==> config.mk <==
export PLATFORM = ihp-sg13g2
export DESIGN_NAME = fft_bitrev_loader
export DESIGN_NICKNAME = d
export VERILOG_FILES = /design/src/rtl/fft_bitrev_loader.sv
export SDC_FILE = /design/constraint.sdc
export NUM_CORES = 1
export LEC_CHECK = 0
export BUFFER_PORTS_ARGS = -buffer_cell sg13g2_buf_2
export CORE_ASPECT_RATIO = 0.8
export CORE_MARGIN = 35
export CORE_UTILIZATION = 53
export DETAILED_ROUTE_END_ITERATION = 10
export GPL_ROUTABILITY_DRIVEN = 0
export GPL_TIMING_DRIVEN = 0
export PLACE_DENSITY_LB_ADDON = 0.12
export SLEW_MARGIN = 15
export SYNTH_ARGS = -nofsm -noshare
export SYNTH_HDL_FRONTEND = slang
export SYNTH_SLANG_ARGS = --single-unit
export TNS_END_PERCENT = 100
==> constraint.sdc <==
create_clock -name clk -period 1 [get_ports clk]
set_input_delay 0.15 -clock clk [delete_from_list [all_inputs] [get_ports clk]]
set_output_delay 0.15 -clock clk [all_outputs]
set_load 0.05 [all_outputs]
==> src/rtl/fft_bitrev_loader.sv <==
// fft_bitrev_loader
//   Reorder buffer ahead of radix-2 DIT stage 1. Captures one N-point frame of
//   complex samples in natural order, then emits stage-1 butterfly operand
//   pairs (x = sample[bitrev(2k)], y = sample[bitrev(2k+1)]) for k = 0..N/2-1.
//   Fill and drain alternate; only one frame is resident at a time.
// Ports
//   clk, rst_n             clock, async active-low reset
//   in_valid/in_ready      sample stream in (in_re, in_im), natural order
//   out_valid/out_ready    operand pair stream out (xr, xi, yr, yi)
//   out_last               marks the final pair of a frame
module fft_bitrev_loader #(
  parameter int N_LOG2 = 3,
  parameter int DW     = 32
) (
  input  logic          clk,
  input  logic          rst_n,
  input  logic          in_valid,
  output logic          in_ready,
  input  logic [DW-1:0] in_re,
  input  logic [DW-1:0] in_im,
  output logic          out_valid,
  input  logic          out_ready,
  output logic [DW-1:0] xr,
  output logic [DW-1:0] xi,
  output logic [DW-1:0] yr,
  output logic [DW-1:0] yi,
  output logic          out_last
);
  localparam int N  = 1 << N_LOG2;
  // Pair counter width; N_LOG2=1 still needs a 1-bit counter that stays 0.
  localparam int KW = (N_LOG2 > 1) ? N_LOG2 - 1 : 1;

  typedef struct packed {
    logic [DW-1:0] re;
    logic [DW-1:0] im;
  } sample_t;

  typedef enum logic {FILL, DRAIN} state_e;

  state_e              state_q, state_d;
  logic [N_LOG2-1:0]   wr_cnt_q, wr_cnt_d;
  logic [KW-1:0]       k_q, k_d;
  sample_t             mem_q [N];

  logic                in_fire, out_fire, k_last;
  logic [N_LOG2-1:0]   idx_x, idx_y, rd_x, rd_y;

  function automatic logic [N_LOG2-1:0] bitrev(input logic [N_LOG2-1:0] i);
    logic [N_LOG2-1:0] r;
    r = '0;
    for (int b = 0; b < N_LOG2; b++) r[b] = i[N_LOG2-1-b];
    return r;
  endfunction

  // Natural-order pair indices 2k and 2k+1, then mapped through bitrev.
  generate
    if (N_LOG2 > 1) begin : g_idx
      assign idx_x = {k_q, 1'b0};
    end else begin : g_idx1
      assign idx_x = '0;
    end
  endgenerate
  assign idx_y = idx_x | N_LOG2'(1);
  assign rd_x  = bitrev(idx_x);
  assign rd_y  = bitrev(idx_y);

  // Handshake flags are pure state decodes so neither ready nor valid
  // depends combinationally on the opposite side of the stream.
  assign in_ready  = (state_q == FILL);
  assign out_valid = (state_q == DRAIN);
  assign in_fire   = in_ready && in_valid;
  assign out_fire  = out_valid && out_ready;
  assign k_last    = (k_q == KW'(N/2 - 1));

  always_comb begin
    state_d  = state_q;
    wr_cnt_d = wr_cnt_q;
    k_d      = k_q;
    unique case (state_q)
      FILL: begin
        if (in_fire) begin
          if (wr_cnt_q == N_LOG2'(N - 1)) begin
            wr_cnt_d = '0;
            state_d  = DRAIN;
          end else begin
            wr_cnt_d = wr_cnt_q + N_LOG2'(1);
          end
        end
      end
      DRAIN: begin
        if (out_fire) begin
          if (k_last) begin
            k_d     = '0;
            state_d = FILL;
          end else begin
            k_d = k_q + KW'(1);
          end
        end
      end
      default: state_d = FILL;
    endcase
  end

  always_ff @(posedge clk or negedge rst_n) begin
    if (!rst_n) begin
      state_q  <= FILL;
      wr_cnt_q <= '0;
      k_q      <= '0;
    end else begin
      state_q  <= state_d;
      wr_cnt_q <= wr_cnt_d;
      k_q      <= k_d;
    end
  end

  // Sample storage is deliberately left unreset; outputs are gated instead.
  always_ff @(posedge clk) begin
    if (in_fire) mem_q[wr_cnt_q] <= '{re: in_re, im: in_im};
  end

  // Data forced to zero outside DRAIN so reset and fill show clean outputs.
  assign xr       = out_valid ? mem_q[rd_x].re : '0;
  assign xi       = out_valid ? mem_q[rd_x].im : '0;
  assign yr       = out_valid ? mem_q[rd_y].re : '0;
  assign yi       = out_valid ? mem_q[rd_y].im : '0;
  assign out_last = out_valid && k_last;

endmodule

==> qor.txt, run 1 <==
dpl cells: 2227
Crit-path slowest cell: mux4_1
failing checks: fanout limit, setup timing
Initial Util: 54.5%
Crit Path Max Fanout: 8
Post-Synthesis Cells: 1485
initial antenna violation count: 0
Initial DRT Pass Iterations: 4
Seq/Total Area, Yosys: 58.4%
via count: 15000
main combinational cell family by area after synthesis: multiplexers
Metal4 Resource Use GR: 0.153%
post-synthesis xor/xnor area fraction: 0.134%
maximum clock rate: 0.655 GHz
Crit path max-delay family: buffers and inverters
Worst slew margin: 90.8%
GRT Util Overall: 9.11%
routing usage on Metal3: 14.2%
I/O pins: 199
crit path kind: register to output pin
total wire length: 104000 um
Top Usage Layer GRT: Metal2
Global Route Metal2 Usage: 22.9%
RSZ-0062 raised after global routing: true
Pleak: 1860 nW
htree depth: 4
top cells by area, synth: dfrbpq_1 (58%), mux2_1 (21%), mux4_1 (11%), and2_1 (2.7%), buf_8 (2.7%)
most frequent cell on the critical path: buf_8
Core ar.: 79800 um^2
Final Hold Viols: 0
Metal2 WL: 59800 um
mux contribution to synthesized area: 32.6%
Buffers on Ports: 133
Core Rows: 66
Final WS setup: -0.527 ns
drt wl/cell: 42.0 um
Worst-Margin Slew: 0.232 ns
die area: 127000 um^2
Fillers: 2355
share of layout cells above drive strength 1: 26.1%
leading area contributor after synthesis: dfrbpq_1
antenna fix cells: 0
Max-Cap Viols: 0
warnings from Yosys: 1
Chip Width: 390 um
CTS Sinks: 518
top-area cell type share of the netlist area: 58.4%
clock buffers created by TritonCTS: 82
worst path required time: 0.85 ns
synth unique cells: 24
Routed Antenna Nets: 0
clk_skew: 0.0143 ns
flop-to-flop setup slack: -0.40 ns
vias in the first global route: 15300
TritonCTS clock tree: built
Worst setup SP type: register
PwrDens: 1710 nW/um^2
Worst-Skew Late Latency: 0.34 ns
synthesis-stage register bit count: 518
Root Driver: buf_16
HPWL after DPL: 66800 um
min-delay worst type: primary input to async pin
RR Startpoint: out_valid
status: finished with violations
Setup violations, final: 645
P&R area growth vs syn: 47.0%
Metal3 routed WL: 40800 um
most common cell in the synthesized netlist: dfrbpq_1
Longest Clk Path Bufs: 3
Clk pin slew, worst setup/hold paths: 0.03 ns
Cell Chain, Critical Path: buf_8 -> buf_16 -> buf_8 -> buf_16 -> mux4_1 -> and2_2 -> buf_8
worst reg2reg path depth: 12
die span in y: 326 um
max-fanout violation count: 1
slowest cell delay on critical path: 0.25 ns
max-slew violations: 0
Simple-Gate Fraction of Synth Area: 3.23%
first-pass GRT wire length: 132000 um
Final Power: 109 mW
Compound-Gate Fraction of Synth Area: 0.0501%
Vias/cell: 6.08
CP endpoint kind: output pin
worst reg2reg endpoint: mem_q[0][44]
Final Critical Period: 1.53 ns
synth cell count leaders: dfrbpq_1 (518), mux2_1 (512), and2_1 (128), mux4_1 (128), buf_1 (83)
Post-Syn Area: 43400 um^2
final non-filler cell total: 2467
WP buf/inv: 5
pin count of the biggest net entering global routing: 17
Final #Nets: 2521
Avg Cell Area, Syn: 29.2 um^2
Arrival @ worst endpoint: 1.38 ns
Starting DRT DRC Count: 831
fraction of the cycle the final worst path needs: 153%
predominant post-synthesis flop cell: dfrbpq_1
WL Metal4: 2970 um
total gr overflow: 0
n_taps: 0
Peak VDD IR: 23.1 mV
number of remaining DRC errors: 0
==> cell usage in the layout, fill, tap and decap left out, types with 19 or more instances in the layout <==
| cell | count |
|---|---|
| buf_2 | 21 |
| buf_16 | 287 |
| buf_4 | 22 |
| mux4_1 | 128 |
| dfrbpq_1 | 514 |
| buf_1 | 121 |
| and2_2 | 109 |
| mux2_1 | 512 |
| tiehi | 512 |
| and2_1 | 19 |
| buf_8 | 188 |
==> area by class of cell <==
cell class	instances	area [um^2]	share of cell area (%)
buffer	161	3920	6.15
clock buffer	97	4400	6.89
clock inverter	1	7.26	0.0114
inverter	1	18.1	0.0284
multi-input combinational	794	15900	24.8
sequential	518	25400	39.8
tie	512	3720	5.82
timing repair buffer	383	10500	16.5
==> per-layer routing <==
layer | vias up | part of all wire, %
Metal1 | 7377 | -
Metal2 | 7300 | 58
Metal3 | 311 | 39
Metal4 | 2 | 2.9
Metal5 | - | 0.028
==> worst max-delay path by stage <==
stage               startpoint           end  depth (start not counted)
floorplan            out_valid  mem_q[3][14]                          7
global placement        k_q[0]        yr[23]                          6
detailed placement   out_valid  mem_q[0][22]                          9
CTS                     k_q[1]         yi[1]                          7
global route            k_q[1]        yi[12]                          7
finish                  k_q[1]        yi[12]                          7
==> cells by family (layout without fill, tap and decap cells) <==
logic type / Yosys count / count (layout)
mux: 640 / 640
xor+xnor: 4 / 4
other cells: 1 / 512
simple gates: 148 / 148
flops: 518 / 518
compound gates: 2 / 2
buf+inv: 172 / 643
==> sequential cells by signal, indices dropped and copies added (netlist names) <==
| name | flops |
|---|---|
| mem_q | 512 |
| wr_cnt_q | 3 |
| k_q | 2 |
| out_valid | 1 |
==> power breakdown <==
group | switching [mW] | total [mW] | internal (mW)
registers | 3.96 | 46.1 | 42.1
logic | 15.9 | 42.6 | 26.6
clock network | 6.78 | 20.9 | 14.1
==> metrics by stage <==
step | worst slack, ns | cell area [um^2] | hold WS (ns) | utilization [%] | TNS, ns
floorplan | -0.102 | 47400 | 0.247 | - | -33.78
global placement | -0.451 | 48600 | 0.308 | 60.9 | -96.12
detailed placement | -1.13 | 49300 | 0.309 | 61.8 | -505.79
CTS | -0.562 | 58700 | 0.0122 | 73.6 | -205.59
global route | -0.666 | 63800 | 0.00677 | 80.1 | -256.61
finish | -0.527 | 63800 | 0.0662 | 80.1 | -212.34
==> repair_timing <==
action | CTS | global route
pin swaps | 52 | 34
endpoints found under the setup margin | 638 | 638
hold buffers | 2 | 0
setup buffers | 26 | 127
resized for setup | 570 | 348
endpoints found under the hold margin | 4 | 0
(Power assumes the default switching activity.)
==> run 2: changes to the inputs <==
- BUFFER_PORTS_ARGS: -buffer_cell sg13g2_buf_2 -> -buffer_cell sg13g2_buf_1
==> run 2 against run 1 <==
Net effect: the flow still finishes with violations (fanout limit, setup timing); sequential cell count did not move; register-to-register slack improved by 0.08 ns; routed wire length fell by 3.5%; via count fell by 1.7%; core utilization fell by 1.0 points; critical path depth did not move; final cell count fell by 0.89%; clock-buffer cell count did not move; power fell by 1.0%; sequential power barely moved; critical endpoint is now yi[9]; highest routed layer unchanged.
==> qor.txt, run 2 (same netlist as run 1, synthesis figures left out) <==
area taken by multi-input logic gates: 15900 um^2 (about the same)
min-delay worst type: primary input to register
Starting DRT DRC Count: 714 (-14%)
first-pass GRT wire length: 133000 um (+1.4%)
Fin Setup TNS: -179.89 ns (+32.45 ns)
Peak VDD IR: 32.7 mV (+42%)
worst reg2reg endpoint: mem_q[2][58]
vias in the first global route: 15500 (+0.98%)
Worst slew margin: 90.5% (-0.24 points)
Crit Path Max Fanout: 8 (unchanged)
Fillers: 2438 (+3.5%)
Final Critical Period: 1.53 ns (+0.00748 ns)
Core ar.: 79800 um^2 (unchanged)
total gr overflow: 0 (unchanged)
crit path kind: register to output pin
HPWL after DPL: 66800 um (+0.12%)
pin count of the biggest net entering global routing: 17 (unchanged)
Initial DRT Pass Iterations: 5 (+1)
worst path required time: 0.85 ns (about the same)
share of layout cells above drive strength 1: 25.7% (-0.34 points)
total wire length: 100000 um (-3.5%)
clock buffers created by TritonCTS: 82 (unchanged)
n_taps: 0 (unchanged)
Vias/cell: 6.02 (-0.84%)
initial antenna violation count: 0 (unchanged)
Final #Nets: 2499 (-0.87%)
Final Hold Viols: 0 (unchanged)
WHS Endpoint: wr_cnt_q[0]
flop-to-flop setup slack: -0.32 ns (+0.08 ns)
max-fanout violation count: 1 (unchanged)
worst hold start: in_valid
Final Power: 108 mW (-1.0%)
Final WS setup: -0.535 ns (-0.00748 ns)
TritonCTS clock tree: built
Initial Util: 54.5% (unchanged)
Pleak: 1880 nW (+0.89%)
Worst-Skew Late Latency: 0.33 ns (about the same)
Largest regs: mem_q: 512 flops, wr_cnt_q: 3 flops, k_q: 2 flops
GRT Util Overall: 9.20% (+0.095 points)
antenna fix cells: 0 (unchanged)
most common cell after layout, fill and taps aside: dfrbpq_1
Routed Antenna Nets: 0 (unchanged)
Worst setup SP type: register
Setup crit start: k_q[1]
Core Rows: 66 (unchanged)
status: finished with violations
drt wl/cell: 40.9 um (-2.6%)
PwrDens: 1720 nW/um^2 (+0.26%)
clk_skew: 0.0127 ns (-0.00168 ns)
Root Driver: buf_16
Setup violations, final: 646 (+0.16%)
I/O pins: 199 (unchanged)
CP endpoint kind: output pin
Max-Cap Viols: 0 (unchanged)
max-slew violations: 0 (unchanged)
worst reg2reg path depth: 8 (-4)
flip-flop and latch area: 25400 um^2 (about the same)
P&R area growth vs syn: 45.1%
failing checks: fanout limit, setup timing
htree depth: 4 (unchanged)
RR Startpoint: wr_cnt_q[0]
final hold slack: 0.0646 ns (-0.00157 ns)
Chip Width: 390 um (unchanged)
fraction of the cycle the final worst path needs: 153% (+0.75 points)
Top reg by flops: mem_q
fin area: 63000 um^2 (-1.3%)
Arrival @ worst endpoint: 1.38 ns (about the same)
die area: 127000 um^2 (unchanged)
Longest Clk Path Bufs: 3 (unchanged)
die span in y: 326 um (unchanged)
commonest non-fill, non-tap cells in the layout: dfrbpq_1 (513), mux2_1 (512), tiehi (512), buf_16 (268), buf_8 (193)
maximum clock rate: 0.652 GHz (-0.49%)
placed cell area: 49000 um^2 (-0.49%)
Worst-Margin Slew: 0.238 ns (+0.00612 ns)
Clk pin slew, worst setup/hold paths: 0.03 ns (about the same)
Buffers on Ports: 133 (unchanged)
via count: 14700 (-1.7%)
Worst Hold Depth: 3
CTS Sinks: 518 (unchanged)
number of remaining DRC errors: 0 (unchanged)
Place WS: -1.17 ns (-0.0405 ns)
max reg flops: 512 (unchanged)
RSZ-0062 raised after global routing: true
run 2: cell types whose count changed in the layout (fill, tap and decap cells not counted), moves of 2 or more:
cell,previous run,this run
dlygate4sd3_1,2,0
buf_1,121,119
nand2b_2,0,2
buf_8,188,193
buf_16,287,268
nand2b_1,3,1
buf_2,21,18
run 2: worst max-delay path by stage:
stage	endpoint	slack, ns	depth (start not counted)
2_1_floorplan	mem_q[3][14]	-0.10	7
3_3_place_gp	yr[12]	-0.49	6
3_5_place_dp	yr[12]	-1.17	9
4_1_cts	yr[7]	-0.53	7
5_1_grt	yr[27]	-0.66	7
6_report	yi[9]	-0.53	7
run 2: layout make-up:
cell class                 instances  share of cell area [%]
clock inverter                     1                  0.0115
sequential                       518                    40.3
tie                              512                    5.90
buffer                           159                    6.10
timing repair buffer             363                    15.5
clock buffer                      97                    6.98
inverter                           1                  0.0288
multi-input combinational        794                    25.2
run 2: stage by stage:
| step | cells | util (%) |
|---|---|---|
| floorplan | 1996 | - |
| global placement | 2129 | 60.6 |
| detailed placement | 2227 | 61.5 |
| CTS | 2366 | 75.1 |
| global route | 2445 | 79.0 |
| finish | 2445 | 79.0 |
run 2: metal layers:
| layer | vias up | wire (um) | global-route usage (%) | part of all wire [%] |
|---|---|---|---|---|
| Metal3 | 246 | 40900 | 14.5 | 41 |
| Metal5 | - | 13 | 0 | 0.013 |
| Metal1 | 7328 | - | - | - |
| Metal2 | 7155 | 56800 | 23.0 | 57 |
| Metal4 | 2 | 2260 | 0.0880 | 2.3 |
run 2: worst max-delay path, cell delays in order (launching register included):
cell and delay, ns:
dfrbpq_1 0.19, buf_8 0.11, buf_16 0.09, buf_8 0.09, buf_16 0.09, mux4_1 0.26, and2_2 0.12, buf_8 0.09
run 2: where the power goes:
group,internal [mW],switching [mW]
logic,26.0,15.7
registers,42.1,3.84
clock network,14.1,6.63
run 2: repair_timing:
| action | 4_1_cts | 5_1_grt |
|---|---|---|
| hold buffers | 0 | 0 |
| endpoints found under the setup margin | 637 | 640 |
| resized for setup | 813 | 190 |
| pin swaps | 41 | 30 |
| setup buffers | 42 | 93 |
==> run 3: changes to the inputs <==
- CORE_UTILIZATION: 53 -> 42
- TNS_END_PERCENT: 100 -> unset
==> run 3 against run 2 <==
Net effect: the flow still finishes with violations (fanout limit, setup timing); setup slack gained 0.061 ns; sequential cell count unchanged; routed wire length shrank 8.7%; largest cell class unchanged; highest routed layer is now Metal4.
==> qor.txt, run 3 (same netlist as run 1, synthesis figures left out) <==
status: finished with violations
failing checks: fanout limit, setup timing
Fin Setup TNS: -159.65 ns (+20.24 ns)
Worst-Margin Slew: 0.232 ns (-0.00574 ns)
Core Rows: 75 (+14%)
Routed Antenna Nets: 0 (unchanged)
Setup violations, final: 641 (-0.77%)
worst path required time: 0.85 ns (about the same)
Cell Chain, Critical Path: buf_16 -> buf_2 -> buf_16 -> buf_16 -> mux4_1 -> and2_2 -> buf_8
fin area: 61800 um^2 (-2.0%)
HPWL after DPL: 68100 um (+1.9%)
Core ar.: 102000 um^2 (+28%)
vias in the first global route: 15200 (-1.9%)
placed cell area: 49000 um^2 (unchanged)
Longest Clk Path Bufs: 3 (unchanged)
commonest non-fill, non-tap cells in the layout: mux2_1 (512), dfrbpq_1 (512), tiehi (512), buf_16 (234), buf_8 (212)
RSZ-0062 raised after global routing: true
initial antenna violation count: 0 (unchanged)
Initial Util: 42.7% (-12 points)
die span in y: 358 um (+9.7%)
most frequent cell on the critical path: buf_16
WP buf/inv: 5 (unchanged)
Worst setup SP type: register
CTS Sinks: 518 (unchanged)
total wire length: 91300 um (-8.7%)
Final WS setup: -0.473 ns (+0.0613 ns)
Vias/cell: 5.60 (-7.1%)
Root Driver: buf_16
die area: 154000 um^2 (+21%)
via count: 13500 (-8.3%)
Final Hold Viols: 0 (unchanged)
maximum clock rate: 0.679 GHz (+4.2%)
clock buffers created by TritonCTS: 82 (unchanged)
max-slew violations: 0 (unchanged)
area taken by multi-input logic gates: 15800 um^2 (-0.10%)
Fillers: 4523 (+86%)
flop-to-flop setup slack: -0.32 ns (about the same)
P&R area growth vs syn: 42.3%
Clk pin slew, worst setup/hold paths: 0.02 ns (about the same)
n_taps: 0 (unchanged)
crit path kind: register to output pin
share of layout cells above drive strength 1: 25.2% (-0.53 points)
Worst slew margin: 90.7% (+0.23 points)
antenna fix cells: 0 (unchanged)
flip-flop and latch area: 25400 um^2 (about the same)
Chip Width: 430 um (+10%)
max reg flops: 512 (unchanged)
Max-Cap Viols: 0 (unchanged)
htree depth: 4 (unchanged)
TritonCTS clock tree: built
first-pass GRT wire length: 128000 um (-3.6%)
Top reg by flops: mem_q
Buffers on Ports: 133 (unchanged)
Worst-Skew Late Latency: 0.33 ns (about the same)
Crit path max-delay family: buffers and inverters
Starting DRT DRC Count: 474 (-34%)
Final #Nets: 2467 (-1.3%)
Peak VDD IR: 21.6 mV (-34%)
max-fanout violation count: 1 (unchanged)
min-delay worst type: primary input to register
Largest regs: mem_q: 512 flops, wr_cnt_q: 3 flops, k_q: 2 flops
Final Critical Period: 1.47 ns (-0.0613 ns)
clk_skew: 0.00719 ns (-0.00547 ns)
CP endpoint kind: output pin
Crit-path slowest cell: mux4_1
PwrDens: 1730 nW/um^2 (+0.48%)
number of remaining DRC errors: 0 (unchanged)
Pleak: 3240 nW (+73%)
drt wl/cell: 37.8 um (-7.5%)
Initial DRT Pass Iterations: 4 (-1)
fraction of the cycle the final worst path needs: 147% (-6.1 points)
I/O pins: 199 (unchanged)
Crit Path Max Fanout: 8 (unchanged)
slowest cell delay on critical path: 0.23 ns (-0.03 ns)
GRT Util Overall: 7.48% (-1.7 points)
pin count of the biggest net entering global routing: 17 (unchanged)
Arrival @ worst endpoint: 1.32 ns (-0.06 ns)
total gr overflow: 0 (unchanged)
==> run 3: area by class of cell <==
class,count,share of cell area [%]
Tie cell,512,6.01
Clock buffer,97,7.12
Inverter,1,0.0294
Buffer,162,6.02
Clock inverter,1,0.0117
Multi-Input combinational cell,794,25.6
Timing Repair Buffer,328,14.1
Sequential cell,518,41.1
==> run 3: power breakdown <==
part / internal [mW] / total [mW] / switching, mW
combinational: 25.8 / 40.6 / 14.8
clock: 14.1 / 20.7 / 6.59
sequential: 42.1 / 45.5 / 3.42
==> run 3: worst paths after layout <==
check                       startpoint           end  cells past startpoint
min reg2reg                mem_q[6][1]   mem_q[6][1]                      1
max in group asynchronous        rst_n     out_valid                      1
min                          in_re[19]  mem_q[7][51]                      2
max                             k_q[1]        xr[27]                      7
min in group asynchronous        rst_n   wr_cnt_q[0]                      1
max reg2reg                  out_valid  mem_q[0][29]                     11
==> run 3: per-layer routing <==
layer	global-route usage, %	vias up	routed length (um)
Metal5	0	-	0
Metal4	0.0461	0	414
Metal3	13.1	55	42700
Metal2	17.2	6183	48100
Metal1	-	7264	-
==> run 3: metrics by stage <==
| stage | util (%) | power, mW | hold WS (ns) | worst slack, ns | cells |
|---|---|---|---|---|---|
| 2_1_floorplan | - | 66.9 | 0.247 | -0.102 | 1996 |
| 3_3_place_gp | 47.5 | 73.1 | 0.308 | -0.560 | 2129 |
| 3_5_place_dp | 48.2 | 74.6 | 0.309 | -1.21 | 2227 |
| 4_1_cts | 57.4 | 104 | 0.0517 | -0.555 | 2343 |
| 5_1_grt | 60.7 | 111 | 0.0679 | -0.598 | 2413 |
| 6_report | 60.7 | 107 | 0.117 | -0.473 | 2413 |
==> run 3: timing repair <==
action / in CTS / in global routing
hold endpoints to repair: 4 / 0
setup buffers: 17 / 79
endpoints found under the setup margin: 632 / 635
hold buffers: 2 / 0
cloned: 0 / 0
pin swaps: 35 / 54
resized for setup: 714 / 247
==> run 3: worst reg2reg max path, stage by stage, from the launching register on <==
cell	delay [ns]
dfrbpq_2	0.19
buf_8	0.08
buf_16	0.07
buf_8	0.07
buf_8	0.07
nor4_2	0.14
buf_8	0.12
buf_16	0.07
buf_16	0.08
buf_16	0.08
buf_16	0.07
mux2_1	0.16
